==> config.mk <==
export PLATFORM = ihp-sg13g2
export DESIGN_NAME = calendar_set_ctrl_flat
export DESIGN_NICKNAME = d
export VERILOG_FILES = /design/src/rtl/calendar_set_ctrl_if.sv /design/src/rtl/calendar_set_ctrl.sv /design/src/flat_wrapper.sv
export SDC_FILE = /design/constraint.sdc
export NUM_CORES = 1
export LEC_CHECK = 0
export ABC_AREA = 1
export BUFFER_PORTS_ARGS = -buffer_cell sg13g2_buf_4
export CORE_UTILIZATION = 65
export CTS_BUF_LIST = sg13g2_buf_16
export DETAILED_ROUTE_END_ITERATION = 6
export PLACE_DENSITY = 0.94
export REMOVE_ABC_BUFFERS = 1
export SYNTH_ARGS = -nofsm -noshare
export SYNTH_HDL_FRONTEND = slang
export SYNTH_SLANG_ARGS = --single-unit
==> constraint.sdc <==
create_clock -name Clk -period 2.9 [get_ports Clk]
set_input_delay 0.58 -clock Clk [delete_from_list [all_inputs] [get_ports Clk]]
set_output_delay 0.58 -clock Clk [all_outputs]
set_load 0.05 [all_outputs]
==> src/rtl/calendar_set_ctrl_if.sv <==
// Key inputs and counter/display outputs of the calendar set-mode sequencer.
// The slave side is the sequencer; the master side is its environment.
interface calendar_set_ctrl_if;
  logic       key_mode;
  logic       key_up;
  logic       key_down;
  logic       day_carry;
  logic [2:0] cnt_inc;
  logic [2:0] cnt_dec;
  logic       full_flag;
  logic       set_mode;
  logic [1:0] field_sel;
  logic [2:0] blink_mask;

  modport master (
    output key_mode, key_up, key_down, day_carry,
    input  cnt_inc, cnt_dec, full_flag, set_mode, field_sel, blink_mask
  );

  modport slave (
    input  key_mode, key_up, key_down, day_carry,
    output cnt_inc, cnt_dec, full_flag, set_mode, field_sel, blink_mask
  );
endinterface

==> src/rtl/calendar_set_ctrl.sv <==
// Set-mode sequencer for the calendar counter: key edges and auto-repeat to
// per-field inc/dec pulses, set-mode timeout, day-carry gating and field blink.
module calendar_set_ctrl #(
  parameter int REPEAT_DLY = 50_000_000,
  parameter int REPEAT_PER = 10_000_000,
  parameter int TIMEOUT    = 500_000_000,
  parameter int BLINK_HALF = 25_000_000
) (
  input  logic               Clk,
  input  logic               Reset,
  calendar_set_ctrl_if.slave bus
);

  typedef enum logic [1:0] {RUN, SET_YEAR, SET_MONTH, SET_DAY} state_t;

  localparam int HOLD_MAX = (REPEAT_DLY > REPEAT_PER) ? REPEAT_DLY : REPEAT_PER;
  localparam int HOLD_W   = $clog2(HOLD_MAX);
  localparam int TMO_W    = $clog2(TIMEOUT);
  localparam int BLK_W    = (BLINK_HALF > 1) ? $clog2(BLINK_HALF) : 1;

  function automatic logic [1:0] field_code(input state_t s);
    case (s)
      SET_DAY:   field_code = 2'd1;
      SET_MONTH: field_code = 2'd2;
      SET_YEAR:  field_code = 2'd3;
      default:   field_code = 2'd0;
    endcase
  endfunction

  function automatic logic [2:0] field_onehot(input state_t s);
    case (s)
      SET_DAY:   field_onehot = 3'b001;
      SET_MONTH: field_onehot = 3'b010;
      SET_YEAR:  field_onehot = 3'b100;
      default:   field_onehot = 3'b000;
    endcase
  endfunction

  state_t            state, state_nxt;
  logic              mode_q, up_q, down_q;
  logic [HOLD_W-1:0] hold_cnt, rpt_target;
  logic              hold_act, hold_up, hold_rpt;
  logic [TMO_W-1:0]  tmo_cnt;
  logic [BLK_W-1:0]  blink_cnt;
  logic              blink_ph, blink_ph_nxt, blink_wrap;
  logic              carry_pend;

  logic mode_edge, up_edge, down_edge, any_key, one_key, in_set, tmo_hit;
  logic stay, new_press, hold_keep, rpt_fire, pulse_up;

  // NOTE: every signal gets a default at the top so no path infers a latch.
  always_comb begin
    mode_edge = bus.key_mode & ~mode_q;
    up_edge   = bus.key_up   & ~up_q;
    down_edge = bus.key_down & ~down_q;
    any_key   = bus.key_mode | bus.key_up | bus.key_down;
    one_key   = bus.key_up ^ bus.key_down;
    in_set    = (state != RUN);
    tmo_hit   = in_set && !any_key && (tmo_cnt == TMO_W'(TIMEOUT - 1));

    state_nxt = state;
    if (mode_edge) begin
      case (state)
        RUN:       state_nxt = SET_YEAR;
        SET_YEAR:  state_nxt = SET_MONTH;
        SET_MONTH: state_nxt = SET_DAY;
        default:   state_nxt = RUN;
      endcase
    end else if (tmo_hit) begin
      state_nxt = RUN;
    end

    // Inc/dec only while the field stays put, so a mode change always wins.
    stay       = in_set && (state_nxt == state);
    new_press  = stay && one_key && (up_edge || down_edge);
    hold_keep  = stay && hold_act && one_key && (bus.key_up == hold_up) && !new_press;
    rpt_target = hold_rpt ? HOLD_W'(REPEAT_PER - 1) : HOLD_W'(REPEAT_DLY - 1);
    rpt_fire   = hold_keep && (hold_cnt == rpt_target);
    pulse_up   = new_press ? bus.key_up : hold_up;

    blink_wrap   = (blink_cnt == BLK_W'(BLINK_HALF - 1));
    blink_ph_nxt = stay ? (blink_ph ^ blink_wrap) : 1'b0;
  end

  // NOTE: non-blocking throughout, so every register sees pre-edge values.
  always_ff @(posedge Clk) begin
    if (Reset) begin
      state          <= RUN;
      mode_q         <= 1'b0;
      up_q           <= 1'b0;
      down_q         <= 1'b0;
      hold_cnt       <= '0;
      hold_act       <= 1'b0;
      hold_up        <= 1'b0;
      hold_rpt       <= 1'b0;
      tmo_cnt        <= '0;
      blink_cnt      <= '0;
      blink_ph       <= 1'b0;
      carry_pend     <= 1'b0;
      bus.cnt_inc    <= 3'b000;
      bus.cnt_dec    <= 3'b000;
      bus.full_flag  <= 1'b0;
      bus.set_mode   <= 1'b0;
      bus.field_sel  <= 2'd0;
      bus.blink_mask <= 3'b000;
    end else begin
      state  <= state_nxt;
      mode_q <= bus.key_mode;
      up_q   <= bus.key_up;
      down_q <= bus.key_down;

      bus.set_mode  <= (state_nxt != RUN);
      bus.field_sel <= field_code(state_nxt);

      if (any_key || state_nxt == RUN) tmo_cnt <= '0;
      else                             tmo_cnt <= tmo_cnt + TMO_W'(1);

      // Repeat interval switches from REPEAT_DLY to REPEAT_PER after the first repeat.
      if (new_press) begin
        hold_act <= 1'b1;
        hold_up  <= bus.key_up;
        hold_rpt <= 1'b0;
        hold_cnt <= '0;
      end else if (hold_keep) begin
        if (rpt_fire) begin
          hold_rpt <= 1'b1;
          hold_cnt <= '0;
        end else begin
          hold_cnt <= hold_cnt + HOLD_W'(1);
        end
      end else begin
        hold_act <= 1'b0;
        hold_rpt <= 1'b0;
        hold_cnt <= '0;
      end

      bus.cnt_inc <= 3'b000;
      bus.cnt_dec <= 3'b000;
      if (new_press || rpt_fire) begin
        if (pulse_up) bus.cnt_inc <= field_onehot(state);
        else          bus.cnt_dec <= field_onehot(state);
      end

      // Carries are released only when the next state is RUN, which is exactly
      // when no inc/dec pulse can be issued; a carry landing on a pending one
      // is held over one cycle.
      if (state_nxt == RUN) begin
        bus.full_flag <= bus.day_carry | carry_pend;
        carry_pend    <= bus.day_carry & carry_pend;
      end else begin
        bus.full_flag <= 1'b0;
        carry_pend    <= carry_pend | bus.day_carry;
      end

      if (!stay || blink_wrap) blink_cnt <= '0;
      else                     blink_cnt <= blink_cnt + BLK_W'(1);
      blink_ph       <= blink_ph_nxt;
      bus.blink_mask <= (blink_ph_nxt && !(bus.key_up || bus.key_down))
                        ? field_onehot(state_nxt) : 3'b000;
    end
  end

endmodule

==> src/flat_wrapper.sv <==
// flat-port wrapper written by rule: the top's interface ports become plain ports
module calendar_set_ctrl_flat 
#(
  parameter int REPEAT_DLY = 50_000_000,
  parameter int REPEAT_PER = 10_000_000,
  parameter int TIMEOUT    = 500_000_000,
  parameter int BLINK_HALF = 25_000_000
)
  (Clk, Reset, bus_key_mode, bus_key_up, bus_key_down, bus_day_carry, bus_cnt_inc, bus_cnt_dec, bus_full_flag, bus_set_mode, bus_field_sel, bus_blink_mask);
  calendar_set_ctrl_if bus_i ();
  input  logic Clk;
  input  logic Reset;
  input wire logic [$bits(bus_i.key_mode)-1:0] bus_key_mode;
  input wire logic [$bits(bus_i.key_up)-1:0] bus_key_up;
  input wire logic [$bits(bus_i.key_down)-1:0] bus_key_down;
  input wire logic [$bits(bus_i.day_carry)-1:0] bus_day_carry;
  output wire logic [$bits(bus_i.cnt_inc)-1:0] bus_cnt_inc;
  output wire logic [$bits(bus_i.cnt_dec)-1:0] bus_cnt_dec;
  output wire logic [$bits(bus_i.full_flag)-1:0] bus_full_flag;
  output wire logic [$bits(bus_i.set_mode)-1:0] bus_set_mode;
  output wire logic [$bits(bus_i.field_sel)-1:0] bus_field_sel;
  output wire logic [$bits(bus_i.blink_mask)-1:0] bus_blink_mask;
  assign bus_i.key_mode = bus_key_mode;
  assign bus_i.key_up = bus_key_up;
  assign bus_i.key_down = bus_key_down;
  assign bus_i.day_carry = bus_day_carry;
  assign bus_cnt_inc = bus_i.cnt_inc;
  assign bus_cnt_dec = bus_i.cnt_dec;
  assign bus_full_flag = bus_i.full_flag;
  assign bus_set_mode = bus_i.set_mode;
  assign bus_field_sel = bus_i.field_sel;
  assign bus_blink_mask = bus_i.blink_mask;
  calendar_set_ctrl #(.REPEAT_DLY(REPEAT_DLY), .REPEAT_PER(REPEAT_PER), .TIMEOUT(TIMEOUT), .BLINK_HALF(BLINK_HALF)) u_core (.Clk(Clk), .Reset(Reset), .bus(bus_i));
endmodule
Word level (Yosys, flattened, before mapping). Index checks and enable logic that the tools add are counted.

Input port bits: 6. Logic and storage cells: 94. Register bits: 103. Output and inout port bits: 13.

Equal/unequal tests: 12. Mux-type cells: 12. Add/sub/neg operators: 3. Reduce and logical (&&, ||, !) cells: 32. Bitwise operators: 17.

Operators with widths (number): $add 29x1->29 const B (1); $eq 29x29->1 const B (1); $add 26x1->26 const B (1); $eq 26x26->1 (1); $mux 26 (1); $add 25x1->25 const B (1); $eq 25x25->1 const B (1); $pmux 3 s3 (2); $pmux 2 s3 (2); $logic_and 1x1->1 (11); $reduce_or 3->1 (3); $eq 2x2->1 const B (4); $not 1->1 (8); $reduce_or 2->1 (4); $logic_or 1x1->1 (5); $mux 1 (5); $and 1x1->1 (4); $eq 2x1->1 const B (2); $logic_not 1->1 (4); $logic_not 2->1 (2); $mux 2 (2); $reduce_bool 2->1 (2); $reduce_or 4->1 (1); $or 1x1->1 (3); 4 further kinds (5).

Longest topological paths before layout. Gate-level depths: netlist (run 1).

Depth in word-level cells: 17. Gate-level depth with buffers: 19.

Least setup slack after synthesis (run 1). No wires, ideal clock.

Path kind: in2reg. From: input port bus_key_up. To: register u_core.hold_cnt[10]. Stages on the path: 14. Setup slack: 0.970 ns. Data required time: 2.768 ns. Arrival time: 1.798 ns. Path through: nor2_1 -> nand2_1 -> nor3_1 -> nand4_1 -> o21ai_1 -> or2_1 -> a21oi_1 -> nor2b_1 -> inv_1 -> nand2_1 -> nor2_1 -> inv_1 -> buf_1 -> nor3_1.

Longest elaborated chain between the ends: 15. Elaborated cells on any way between the ends: 23. Those cells by class: eq/ne (2); mux (2); bitwise (5); reduce/logical (14).

Ends and longest elaborated chain: start, declared (RTL line flat_wrapper.sv:14) `input wire logic [$bits(bus_i.key_up)-1:0] bus_key_up;`; $or 1x1->1 (2 in series) (RTL line calendar_set_ctrl.sv:56) `any_key = bus.key_mode | bus.key_up | bus.key_down;`; $logic_not 1->1 (RTL line calendar_set_ctrl.sv:59) `tmo_hit = in_set && !any_key && (tmo_cnt == TMO_W'(TIMEOUT - 1));`; $logic_and 1x1->1 (2 in series) (RTL line calendar_set_ctrl.sv:59); $mux 2 (RTL line calendar_set_ctrl.sv:69) `end else if (tmo_hit) begin`; $mux 2 (RTL line calendar_set_ctrl.sv:62) `if (mode_edge) begin`; $eq 2x2->1 (RTL line calendar_set_ctrl.sv:74) `stay = in_set && (state_nxt == state);`; $logic_and 1x1->1 (RTL line calendar_set_ctrl.sv:74); $logic_and 1x1->1 (on tied branches) (2 in series) (RTL line calendar_set_ctrl.sv:76, calendar_set_ctrl.sv:75); $logic_and 1x1->1 or $logic_not 1->1 (tied branches) (RTL line calendar_set_ctrl.sv:76) `hold_keep = stay && hold_act && one_key && (bus.key_up == hold_up) && !new_press;`; $logic_and 1x1->1 (RTL line calendar_set_ctrl.sv:76); $logic_and 1x1->1 or $not 1->1 (tied branches); $reduce_or 4->1 (no source line) (*); end signal, assigned (RTL line calendar_set_ctrl.sv:129) `hold_cnt <= hold_cnt + HOLD_W'(1);`; end, declared (RTL line calendar_set_ctrl.sv:41) `logic [HOLD_W-1:0] hold_cnt, rpt_target;`.

Mark *: on every way between the ends. The rest lies on a longest branch, timed or not. A chain may end at the register's enable or synchronous reset.

Worst setup path after layout (run 1).
From: register u_core.tmo_cnt[0]. To: register u_core.tmo_cnt[27].

Longest elaborated chain between the ends: 7. Elaborated cells on any way between the ends: 8. Those cells by class: add/sub (1); eq/ne (1); mux (2); reduce/logical (4).

Ends and longest elaborated chain: start, declared (RTL line calendar_set_ctrl.sv:43) `logic [TMO_W-1:0] tmo_cnt;`; start signal, assigned (RTL line calendar_set_ctrl.sv:116) `else tmo_cnt <= tmo_cnt + TMO_W'(1);`; $eq 29x29->1 (RTL line calendar_set_ctrl.sv:59); $logic_and 1x1->1 (RTL line calendar_set_ctrl.sv:59); $mux 2 (RTL line calendar_set_ctrl.sv:69); $mux 2 (RTL line calendar_set_ctrl.sv:62); $logic_not 2->1 (RTL line calendar_set_ctrl.sv:115) `if (any_key || state_nxt == RUN) tmo_cnt <= '0;`; $logic_or 1x1->1 (RTL line calendar_set_ctrl.sv:115); $reduce_or 2->1 (no source line).

Parallel ways exist; a longest one is shown, timed or not.

==> results of run 1 <==
## power groups by stage
stage	combinational, W	clock [W]	sequential (W)
floorplan	0.0000343	0	0.00197
global placement	0.0000610	0	0.00196
detailed placement	0.0000626	0	0.00196
CTS	0.0000638	0.00128	0.00194
global route	0.0000757	0.00133	0.00194
finish	0.0000675	0.00126	0.00194
## worst paths after layout
kind | from | end | cells after the start
hold reg to reg | u_core.hold_cnt[0]$_SDFF_PP0_ | u_core.hold_cnt[0]$_SDFF_PP0_ | 1
setup reg to reg | u_core.tmo_cnt[0]$_SDFF_PP0_ | u_core.tmo_cnt[27]$_SDFF_PP0_ | 15
hold / removal | u_core.hold_cnt[0]$_SDFF_PP0_ | u_core.hold_cnt[0]$_SDFF_PP0_ | 1
setup / recovery | u_core.tmo_cnt[0]$_SDFF_PP0_ | u_core.tmo_cnt[27]$_SDFF_PP0_ | 15
## synth_stat cells, types with 2 or more instances
library cell	n
nand3_1	12
nand2_2	8
nor2b_1	7
nor2_2	3
nor2_1	116
o21ai_1	6
xnor2_1	2
inv_1	89
buf_1	7
a21o_1	2
nor3_2	11
nand2_1	48
nand4_1	13
dfrbpq_1	103
nor4_1	8
and2_1	6
nor3_1	82
a21oi_1	11
nor2b_2	6
## state kept, by name, summed over array words and instances (netlist names), 2 cells and up
name	cells
u_core.state	2
u_core.bus.cnt_dec	3
u_core.blink_cnt	25
u_core.hold_cnt	26
u_core.bus.cnt_inc	3
u_core.bus.blink_mask	3
u_core.tmo_cnt	29
u_core.bus.field_sel	2
## per-stage QoR
stage          setup WS [ns]  cells  hold slack, ns
2_1_floorplan          0.944    642           0.246
3_3_place_gp           0.701    670           0.259
3_5_place_dp           0.536    670           0.273
4_1_cts                0.529    696           0.282
5_1_grt                0.207    696           0.294
6_report               0.496    696           0.278
## layout make-up
class / instances / area share, %
Sequential cell: 103 / 48.2
Multi-Input combinational cell: 347 / 29.0
Clock buffer: 17 / 7.36
Tie cell: 103 / 7.14
Inverter: 89 / 4.62
Timing Repair Buffer: 28 / 3.19
Clock inverter: 9 / 0.468
## kinds of logic (layout without fill, tap and decap cells)
family          count (synthesis)  in the layout  share of synthesized area [%]
xor+xnor                        2              2                          0.336
simple gates                  325            325                           32.7
flops                         103            103                           58.5
buf+inv                        96            143                           6.20
other cells                     1            103                         0.0841
compound gates                 20             20                           2.21
## per-layer routing
| metal | vias to the layer above | GRT usage (%) |
|---|---|---|
| Metal5 | - | 0 |
| Metal1 | 2025 | - |
| Metal2 | 1732 | 26.2 |
| Metal4 | 3 | 0.286 |
| Metal3 | 161 | 11.5 |
==> summary.md, run 1 <==
| Metric | Value |
|---|---|
| Post-DP Area | 0.00965 sq mm |
| CP Max Fanout | 4 |
| Post-Syn Area per Cell | 15.8 sq um |
| H-tree Lvls | 4 |
| Critical path's top delay family | simple AND/OR/NAND/NOR gates |
| Worst EP arrival | 2.50 ns |
| Port Buf Inserts | 18 |
| First-pass GRT wire length | 23,100 um |
| Chip Width | 150 um |
| Final min period | 2.40 ns |
| LEAKAGE | 226 nW |
| Register area | 0.00505 sq mm |
| CTS buffer count | 17 |
| Pwr Total | 0.00328 W |
| Main synth FF type | dfrbpq_1 |
| Pint | 0.00281 W |
| Clock power frac | 38.6% |
| Worst VDD drop | 5460 uV |
| Cell Area, Synth | 0.00863 sq mm |
| Seq/Total Area, Yosys | 58.5% |
| Tapcells | 0 |
| Finish-stage setup viols | 0 |
| Share of layout cells above drive strength 1 | 9.05% |
| Area occupied by multi-input gates | 0.00304 sq mm |
| Slew margin rel. | 87.7% |
| # clock sinks | 103 |
| Pre-antenna DRT Iters | 5 |
| Bufs and invs on worst path | 0 |
| Commonest non-fill, non-tap cells in the layout | nor2_1, dfrbpq_1, tiehi |
| Failing checks | max-fanout violations |
| # IOs | 19 |
| Setup TNS | 0 ns |
| Final worst-path cycle share | 82.9% |
| Top layer in use | Metal5 |
| Comb pwr share | 2.1% |
| Worst path cell trace | nand2_2 -> nor2b_2 -> nand2_2 -> nor2b_2 -> nand3_1 -> nor2b_2 -> nand2_2 -> nor2b_2 -> nand4_1 -> nor3_2 -> nand4_1 -> nor4_1 -> nand3_1 -> nand2_1 -> nor2_2 |
| CTS clock-pin slew for the worst setup and hold paths | 0.03 ns |
| Max-cap violation count | 0 |
| Maximum number of pins on one net before global-route repair | 17 |
| CP max-delay cell | nor4_1 |
| Worst skew pair latency | 0.22 ns |
| Vias in the first global route | 3,741 |
| Post-cts sizing count | 0 |
| Initial antenna violation count | 0 |
| Synth area leader | dfrbpq_1 |
| Area contributors post-synth | dfrbpq_1, nor2_1, nor3_1 |
| CP most frequent cell | nor2b_2 |
| DR vias/cell | 5.63 |
| Max-fanout violation count | 1 |
| Hold Vio Cnt, Final | 0 |
| Area delta synth->final | 21.4% |
| # DRC | 0 |
| Nets | 695 |
| Crit path launch type | flop |
| Synth cell types | 26 |
| Total GRT Usage | 9.05% |
| Pwr Density | 313 mW/mm^2 |
| ANT nets after route | 0 |
| Final Max Slew Viols | 0 |
| Critical path class | reg2reg |
| RSZ-0062 raised after global routing | false |
| CTS Root Cell | buf_16 |
| Outcome | finished, violations left |
| Max Freq | 416 MHz |
| Reg-to-reg slack, setup | 0.50 ns |
| Die Y | 150 um |
| DR vias | 3,921 |
| NetSw | 0.000464 W |
| # rows | 30 |
| Core area | 0.0130 sq mm |
| Share of the synthesized area in the top cell type | 58.5% |
| Initial DRC count | 282 |
| Switching Fraction | 14.2% |
| Final wirelength | 13,900 um |
| # Post-CTS Setup Buffers | 0 |
| Req. time, crit path | 3.00 ns |
| Final Skew | 0.00931 ns |
| WL/cell | 20.0 um |
| Cts hold-fix bufs | 0 |
| Crit end category | flop |
| CTS tree | done |
| Most common cell after layout, fill and taps aside | nor2_1 |
| Register bit total from synthesis | 103 |
| CP peak stage delay | 0.30 ns |
| Syn Inst Count | 547 |
| Metal3 routed WL | 5060 um |
| Antenna diodes | 0 |
| Worst slew pin tran | 0.309 ns |
| Placer congestion estimate | 0.462 |
| HPWL Detailed | 10,300 um |
| Reg power frac | 59.3% |
| Hold WC Path Type | reg2reg |
| Fin util | 80.5% |
| Clk buf depth | 2 |
| Metal4 wire length | 686 um |
| # fillers | 467 |
| DRT Metal2 WL | 8150 um |
| Starting Density | 66.3% |
| Design Area, Final | 0.0105 sq mm |
| Total gr overflow | 0 |
| Ys Warns | 1 |
| Die area | 0.0226 sq mm |
Power figures use the tool's default switching activity.
==> run 2: changes to the inputs <==
--- a/config.mk
+++ b/config.mk
@@ -7,10 +7,10 @@
 export LEC_CHECK = 0
 export ABC_AREA = 1
 export BUFFER_PORTS_ARGS = -buffer_cell sg13g2_buf_4
-export CORE_UTILIZATION = 65
+export CORE_UTILIZATION = 54
 export CTS_BUF_LIST = sg13g2_buf_16
 export DETAILED_ROUTE_END_ITERATION = 6
-export PLACE_DENSITY = 0.94
+export PLACE_DENSITY = 0.84
 export REMOVE_ABC_BUFFERS = 1
 export SYNTH_ARGS = -nofsm -noshare
 export SYNTH_HDL_FRONTEND = slang
==> constraint.sdc (replaced) <==
create_clock -name Clk -period 2.15 [get_ports Clk]
set_input_delay 0.43 -clock Clk [delete_from_list [all_inputs] [get_ports Clk]]
set_output_delay 0.43 -clock Clk [all_outputs]
set_load 0.05 [all_outputs]
==> run 2 against run 1 <==
Effect of this change:
- the run still ends with max-fanout violations unresolved
- design area increased by 5.1%
- critical path type unchanged
- first-iteration DRC count decreased by 32%
- non-clock buffer count increased by 63
- register-to-register slack got worse by 0.44 ns
- routed wire length decreased by 0.65%
- clock power increased by 34%
- highest routed layer unchanged
- die area increased by 15%
- total power increased by 35%
==> summary.md, run 2 (synthesis results as in run 1) <==
| Metric | Value |
|---|---|
| Final worst-path cycle share | 97.2% (+14 points) |
| Design Area, Final | 0.0110 sq mm (+5.1%) |
| CTS tree | done |
| CTS clock-pin slew for the worst setup and hold paths | 0.02 ns (about the same) |
| Chip Width | 161 um (+7.5%) |
| LEAKAGE | 351 nW (+55%) |
| CTS buffer count | 17 (unchanged) |
| Slew margin rel. | 88.1% (+0.47 points) |
| DR vias | 3,993 (+1.8%) |
| Largest regs | u_core.tmo_cnt x29, u_core.hold_cnt x26, u_core.blink_cnt x25 |
| Worst r2r dst | u_core.tmo_cnt[27]$_SDFF_PP0_ |
| Reg2reg path depth | 17 (+2) |
| Port Buf Inserts | 18 (unchanged) |
| # IOs | 19 (unchanged) |
| Total gr overflow | 0 (unchanged) |
| Cts hold-fix bufs | 0 (unchanged) |
| R2r startpoint | u_core.tmo_cnt[1]$_SDFF_PP0_ |
| Initial antenna violation count | 0 (unchanged) |
| Reg-to-reg slack, setup | 0.06 ns (-0.44 ns) |
| Comb pwr share | 2.1% (about the same) |
| Crit end category | flop |
| WL/cell | 18.2 um (-8.9%) |
| Switching Fraction | 14.0% (-0.19 points) |
| CP peak stage delay | 0.19 ns (-0.11 ns) |
| Pint | 0.00379 W (+35%) |
| Crit path to | u_core.tmo_cnt[27]$_SDFF_PP0_ |
| Req. time, crit path | 2.24 ns (-0.76 ns) |
| Clk buf depth | 2 (unchanged) |
| DRT Metal2 WL | 8120 um (-0.31%) |
| NetSw | 0.000617 W (+33%) |
| Nets | 758 (+9.1%) |
| Final wirelength | 13,800 um (-0.65%) |
| WHS Path Cells | 1 (unchanged) |
| # DRC | 0 (unchanged) |
| Post-DP Area | 0.00973 sq mm (+0.83%) |
| # rows | 33 (+10%) |
| Number of flip-flops under the largest register name | 29 (unchanged) |
| Clock power frac | 38.4% (-0.2 points) |
| Maximum number of pins on one net before global-route repair | 17 (unchanged) |
| Placer congestion estimate | 0.459 (-0.74%) |
| Worst EP arrival | 2.18 ns (-0.32 ns) |
| RSZ-0062 raised after global routing | true |
| Setup TNS | 0 ns (unchanged) |
| Final min period | 2.09 ns (-0.315 ns) |
| Top reg by flops | u_core.tmo_cnt |
| Failing checks | max-fanout violations |
| Metal4 wire length | 502 um (-27%) |
| Critical path class | reg2reg |
| Starting Density | 55.0% (-11 points) |
| Tapcells | 0 (unchanged) |
| Worst VDD drop | 7130 uV (+31%) |
| Metal3 routed WL | 5180 um (+2.4%) |
| Final Max Slew Viols | 0 (unchanged) |
| # clock sinks | 103 (unchanged) |
| Max-cap violation count | 0 (unchanged) |
| ANT nets after route | 0 (unchanged) |
| CTS Root Cell | buf_16 |
| Max-fanout violation count | 1 (unchanged) |
| Antenna diodes | 0 (unchanged) |
| Dpl ws | 0.0313 ns (-0.504 ns) |
| Hold WC Path Type | reg2reg |
| Outcome | finished, violations left |
| Pre-antenna DRT Iters | 4 (-1) |
| Commonest non-fill, non-tap cells in the layout | nor2_1, tiehi, dfrbpq_1 |
| H-tree Lvls | 4 (unchanged) |
| Pwr Density | 401 mW/mm^2 (+28%) |
| Reg power frac | 59.4% (about the same) |
| Initial DRC count | 193 (-32%) |
| Critical path origin | u_core.tmo_cnt[1]$_SDFF_PP0_ |
| Worst skew pair latency | 0.22 ns (about the same) |
| Final WS setup | 0.0611 ns (-0.435 ns) |
| Final Skew | 0.00924 ns (-0.0000758 ns) |
| Pwr Total | 0.00441 W (+35%) |
| Most common cell after layout, fill and taps aside | nor2_1 |
| DR vias/cell | 5.26 (-6.6%) |
| Hold slack final | 0.260 ns (-0.0178 ns) |
| Vias in the first global route | 3,874 (+3.6%) |
| Total GRT Usage | 7.31% (-1.7 points) |
| Hold Vio Cnt, Final | 0 (unchanged) |
| Worst slew pin tran | 0.298 ns (-0.0117 ns) |
| Share of layout cells above drive strength 1 | 11.9% (+2.8 points) |
| Die Y | 161 um (+7.5%) |
| CP Max Fanout | 4 (unchanged) |
| Finish-stage setup viols | 0 (unchanged) |
| First-pass GRT wire length | 22,300 um (-3.6%) |
| Die area | 0.0261 sq mm (+15%) |
| Core area | 0.0157 sq mm (+21%) |
| Worst path cell trace | nand2_2 -> nor2b_2 -> nand2_2 -> nor2b_2 -> nand3_1 -> nor2b_2 -> nand2_2 -> nor2b_2 -> nand4_1 -> nor3_2 -> nand4_1 -> buf_2 -> nor3_2 -> nand2_2 -> nor3_2 -> nor2_2 -> nor2_2 |
| # fillers | 723 (+55%) |
| CP max-delay cell | dfrbpq_2 |
| Crit path launch type | flop |
| HPWL Detailed | 10,000 um (-2.9%) |
| Area delta synth->final | 27.5% |
| Max Freq | 479 MHz (+15%) |
run 2: layout make-up:
class	count	area (sq um)	share of cell area (%)
Clock buffer	17	771	7.01
Sequential cell	103	5050	45.9
Multi-Input combinational cell	347	3090	28.1
Tie cell	103	748	6.79
Inverter	89	488	4.43
Clock inverter	9	49.0	0.445
Timing Repair Buffer	91	806	7.32
run 2: metal layers:
layer	part of all wire, %	vias up	global-route usage (%)
Metal1	-	2156	-
Metal5	0.14	-	0
Metal2	59	1740	20.4
Metal4	3.6	2	0
Metal3	37	95	10.0
run 2: worst max-delay path, delay by kind of cell, from the launching register on:
family        cells  cell delay, ns
simple gates     16            1.67
flops             1            0.19
buf+inv           1            0.11
run 2: through the flow:
| step | utilization (%) | instances |
|---|---|---|
| final | 70.2 | 759 |
| after global routing | 70.2 | 759 |
| after CTS | 67.3 | 707 |
| after detailed placement | 62.1 | 681 |
| after global placement | 62.1 | 681 |
| after floorplan | - | 642 |
run 2: power groups by stage:
stage	registers (W)	logic [W]	clock network, W
after floorplan	0.00265	0.0000463	0
after global placement	0.00264	0.0000841	0
after detailed placement	0.00264	0.0000874	0
after CTS	0.00262	0.0000885	0.00173
after global routing	0.00262	0.000106	0.00180
final	0.00262	0.0000944	0.00169
run 2: worst min-delay path by stage:
stage,endpoint,start,slack (ns)
global placement,u_core.hold_cnt[0]$_SDFF_PP0_,u_core.hold_cnt[0]$_SDFF_PP0_,0.26
floorplan,u_core.hold_cnt[0]$_SDFF_PP0_,u_core.hold_cnt[0]$_SDFF_PP0_,0.25
global route,u_core.blink_cnt[0]$_SDFF_PP0_,u_core.blink_cnt[0]$_SDFF_PP0_,0.26
finish,u_core.blink_cnt[0]$_SDFF_PP0_,u_core.blink_cnt[0]$_SDFF_PP0_,0.26
detailed placement,u_core.hold_cnt[0]$_SDFF_PP0_,u_core.hold_cnt[0]$_SDFF_PP0_,0.27
CTS,u_core.hold_cnt[0]$_SDFF_PP0_,u_core.hold_cnt[0]$_SDFF_PP0_,0.28
run 2: repair_timing:
item,in CTS,in global routing
setup buffers,0,52
hold endpoints to repair,0,0
resized for setup,0,27
setup endpoints to repair,0,57
==> run 3: changes to the inputs <==
--- a/config.mk
+++ b/config.mk
@@ -6,10 +6,10 @@
 export NUM_CORES = 1
 export LEC_CHECK = 0
 export ABC_AREA = 1
-export BUFFER_PORTS_ARGS = -buffer_cell sg13g2_buf_4
-export CORE_UTILIZATION = 54
+export CORE_UTILIZATION = 55
 export CTS_BUF_LIST = sg13g2_buf_16
 export DETAILED_ROUTE_END_ITERATION = 6
+export DONT_BUFFER_PORTS = 1
 export PLACE_DENSITY = 0.84
 export REMOVE_ABC_BUFFERS = 1
 export SYNTH_ARGS = -nofsm -noshare
==> run 3 against run 2 <==
Effect of this change:
- the run still ends with max-fanout violations unresolved
- combinational power fell by 26%
- routed wire length down 1.3%
- first-iteration DRC count grew 46%
- hold slack improved by 0.010 ns
- design area fell by 2.3%
- worst setup slack improved by 0.0057 ns
- total power about the same
- count of clock-buffer cells in the layout unchanged
- critical path type unchanged
- critical endpoint unchanged
- largest power group unchanged
==> summary.md, run 3 (synthesis results as in run 1) <==
| Metric | Value |
|---|---|
| Tapcells | 0 (unchanged) |
| Commonest non-fill, non-tap cells in the layout | nor2_1, tiehi, dfrbpq_1 |
| Crit end category | flop |
| Total gr overflow | 0 (unchanged) |
| CP max-delay cell | dfrbpq_1 |
| CP peak stage delay | 0.19 ns (about the same) |
| Vias in the first global route | 3,695 (-4.6%) |
| Dpl ws | -0.0218 ns (-0.0531 ns) |
| CTS Root Cell | buf_16 |
| Top reg by flops | u_core.tmo_cnt |
| Area delta synth->final | 24.6% |
| Hold Vio Cnt, Final | 0 (unchanged) |
| Number of flip-flops under the largest register name | 29 (unchanged) |
| Bufs and invs on worst path | 2 (+1) |
| Outcome | finished, violations left |
| DR vias/cell | 5.36 (+1.9%) |
| CTS buffer count | 17 (unchanged) |
| Clk buf depth | 2 (unchanged) |
| Req. time, crit path | 2.24 ns (about the same) |
| Pwr Density | 410 mW/mm^2 (+2.3%) |
| Final worst-path cycle share | 96.9% (-0.27 points) |
| Pwr Total | 0.00441 W (about the same) |
| Max-cap violation count | 0 (unchanged) |
| Final Skew | 0.00660 ns (-0.00263 ns) |
| Critical path class | reg2reg |
| Worst skew pair latency | 0.22 ns (about the same) |
| Placer congestion estimate | 0.480 (+4.5%) |
| Clock power frac | 38.7% (+0.3 points) |
| Switching Fraction | 14.1% (+0.16 points) |
| H-tree Lvls | 4 (unchanged) |
| NetSw | 0.000624 W (+1.1%) |
| First-pass GRT wire length | 21,200 um (-4.9%) |
| Worst path cell trace | nor2b_2 -> nand2_2 -> nor2b_2 -> nand3_1 -> nor2b_2 -> buf_1 -> nand2_2 -> nor2b_2 -> nand4_1 -> nor3_2 -> nand4_1 -> buf_2 -> nor3_2 -> nand2_2 -> nor3_2 -> nor2_2 -> nor2_2 |
| Maximum number of pins on one net before global-route repair | 17 (unchanged) |
| Worst VDD drop | 4830 uV (-32%) |
| Crit path launch type | flop |
| Pre-antenna DRT Iters | 4 (unchanged) |
| CTS clock-pin slew for the worst setup and hold paths | 0.03 ns (about the same) |
| # DRC | 0 (unchanged) |
| WL/cell | 18.8 um (+2.9%) |
| Max-fanout violation count | 1 (unchanged) |
| Die area | 0.0257 sq mm (-1.4%) |
| Initial DRC count | 281 (+46%) |
| Critical path's top delay family | simple AND/OR/NAND/NOR gates |
| WHS Path Cells | 1 (unchanged) |
| CP Max Fanout | 4 (unchanged) |
| Starting Density | 57.2% (+2.2 points) |
| Most common cell after layout, fill and taps aside | nor2_1 |
| RSZ-0062 raised after global routing | true |
| LEAKAGE | 333 nW (-5.2%) |
| Final min period | 2.08 ns (-0.00570 ns) |
| Share of layout cells above drive strength 1 | 11.1% (-0.73 points) |
| Reg power frac | 59.7% (+0.3 points) |
| Port Buf Inserts | 0 (-18) |
| Max Freq | 480 MHz (+0.27%) |
| Chip Width | 160 um (-0.72%) |
| ANT nets after route | 0 (unchanged) |
| Final WS setup | 0.0668 ns (+0.00570 ns) |
| Failing checks | max-fanout violations |
| Die Y | 160 um (-0.72%) |
| Core area | 0.0151 sq mm (-3.8%) |
| HPWL Detailed | 9310 um (-7.3%) |
| Initial antenna violation count | 0 (unchanged) |
| Worst EP arrival | 2.17 ns (about the same) |
| DR vias | 3,902 (-2.3%) |
| Slew margin rel. | 87.8% (-0.31 points) |
| # IOs | 19 (unchanged) |
| Final Max Slew Viols | 0 (unchanged) |
| Worst slew pin tran | 0.306 ns (+0.00780 ns) |
| # rows | 32 (-3.0%) |
| Pint | 0.00378 W (-0.23%) |
| # clock sinks | 103 (unchanged) |
| CP most frequent cell | nor2b_2 |
| Nets | 727 (-4.1%) |
| Final wirelength | 13,700 um (-1.3%) |
| Instance count on the critical path | 17 (unchanged) |
| Comb pwr share | 1.6% (-0.5 points) |
| Antenna diodes | 0 (unchanged) |
| CTS tree | done |
| Total GRT Usage | 6.98% (-0.33 points) |
| Reg2reg path depth | 17 (unchanged) |
| Finish-stage setup viols | 0 (unchanged) |
| Largest regs | u_core.tmo_cnt x29, u_core.hold_cnt x26, u_core.blink_cnt x25 |
| Hold WC Path Type | in2reg |
[run 3: repair_timing]
item                       in CTS  in global routing
setup buffers                   0                 41
hold buffers                    0                  0
resized for setup               0                 36
setup endpoints to repair       0                 60
[run 3: stage by stage]
| step | utilization [%] | TNS (ns) | std cells | area, sq um | hold WS (ns) |
|---|---|---|---|---|---|
| after floorplan | - | 0 | 642 | 9320 | 0.246 |
| after global placement | 62.7 | 0 | 661 | 9470 | 0.256 |
| after detailed placement | 62.7 | -0.0218 | 661 | 9470 | 0.275 |
| after CTS | 68.1 | 0 | 687 | 10300 | 0.258 |
| after global routing | 71.2 | -1.75 | 728 | 10800 | 0.248 |
| final | 71.2 | 0 | 728 | 10800 | 0.271 |
[run 3: metal layers]
metal / wire length [um] / global-route usage, %
Metal2: 7610 / 18.4
Metal3: 5230 / 10.2
Metal4: 810 / 0.423
Metal5: 4 / 0
[run 3: path summary, 6_finish.rpt]
check                                                    start                             end  slack (ns)
worst max-delay path              u_core.tmo_cnt[2]$_SDFF_PP0_   u_core.tmo_cnt[27]$_SDFF_PP0_        0.07
worst min-delay path                                     Reset        u_core.down_q$_SDFF_PP0_        0.27
worst max register to register    u_core.tmo_cnt[2]$_SDFF_PP0_   u_core.tmo_cnt[27]$_SDFF_PP0_        0.07
worst min register to register  u_core.blink_cnt[0]$_SDFF_PP0_  u_core.blink_cnt[0]$_SDFF_PP0_        0.29
[run 3: cell type report]
cell class	count	area, sq um
sequential	103	5050
fill	659	4350
multi-input combinational	347	3160
clock buffer	17	771
tie	103	748
inverter	89	490
timing repair buffer	60	479
clock inverter	9	49.0
[run 3: power groups by stage]
stage           logic, W  clock network (W)  registers (W)
2_1_floorplan  0.0000463                  0        0.00265
6_report       0.0000700            0.00171        0.00263
5_1_grt        0.0000802            0.00180        0.00263
3_3_place_gp   0.0000558                  0        0.00265
4_1_cts        0.0000597            0.00173        0.00263
3_5_place_dp   0.0000579                  0        0.00265
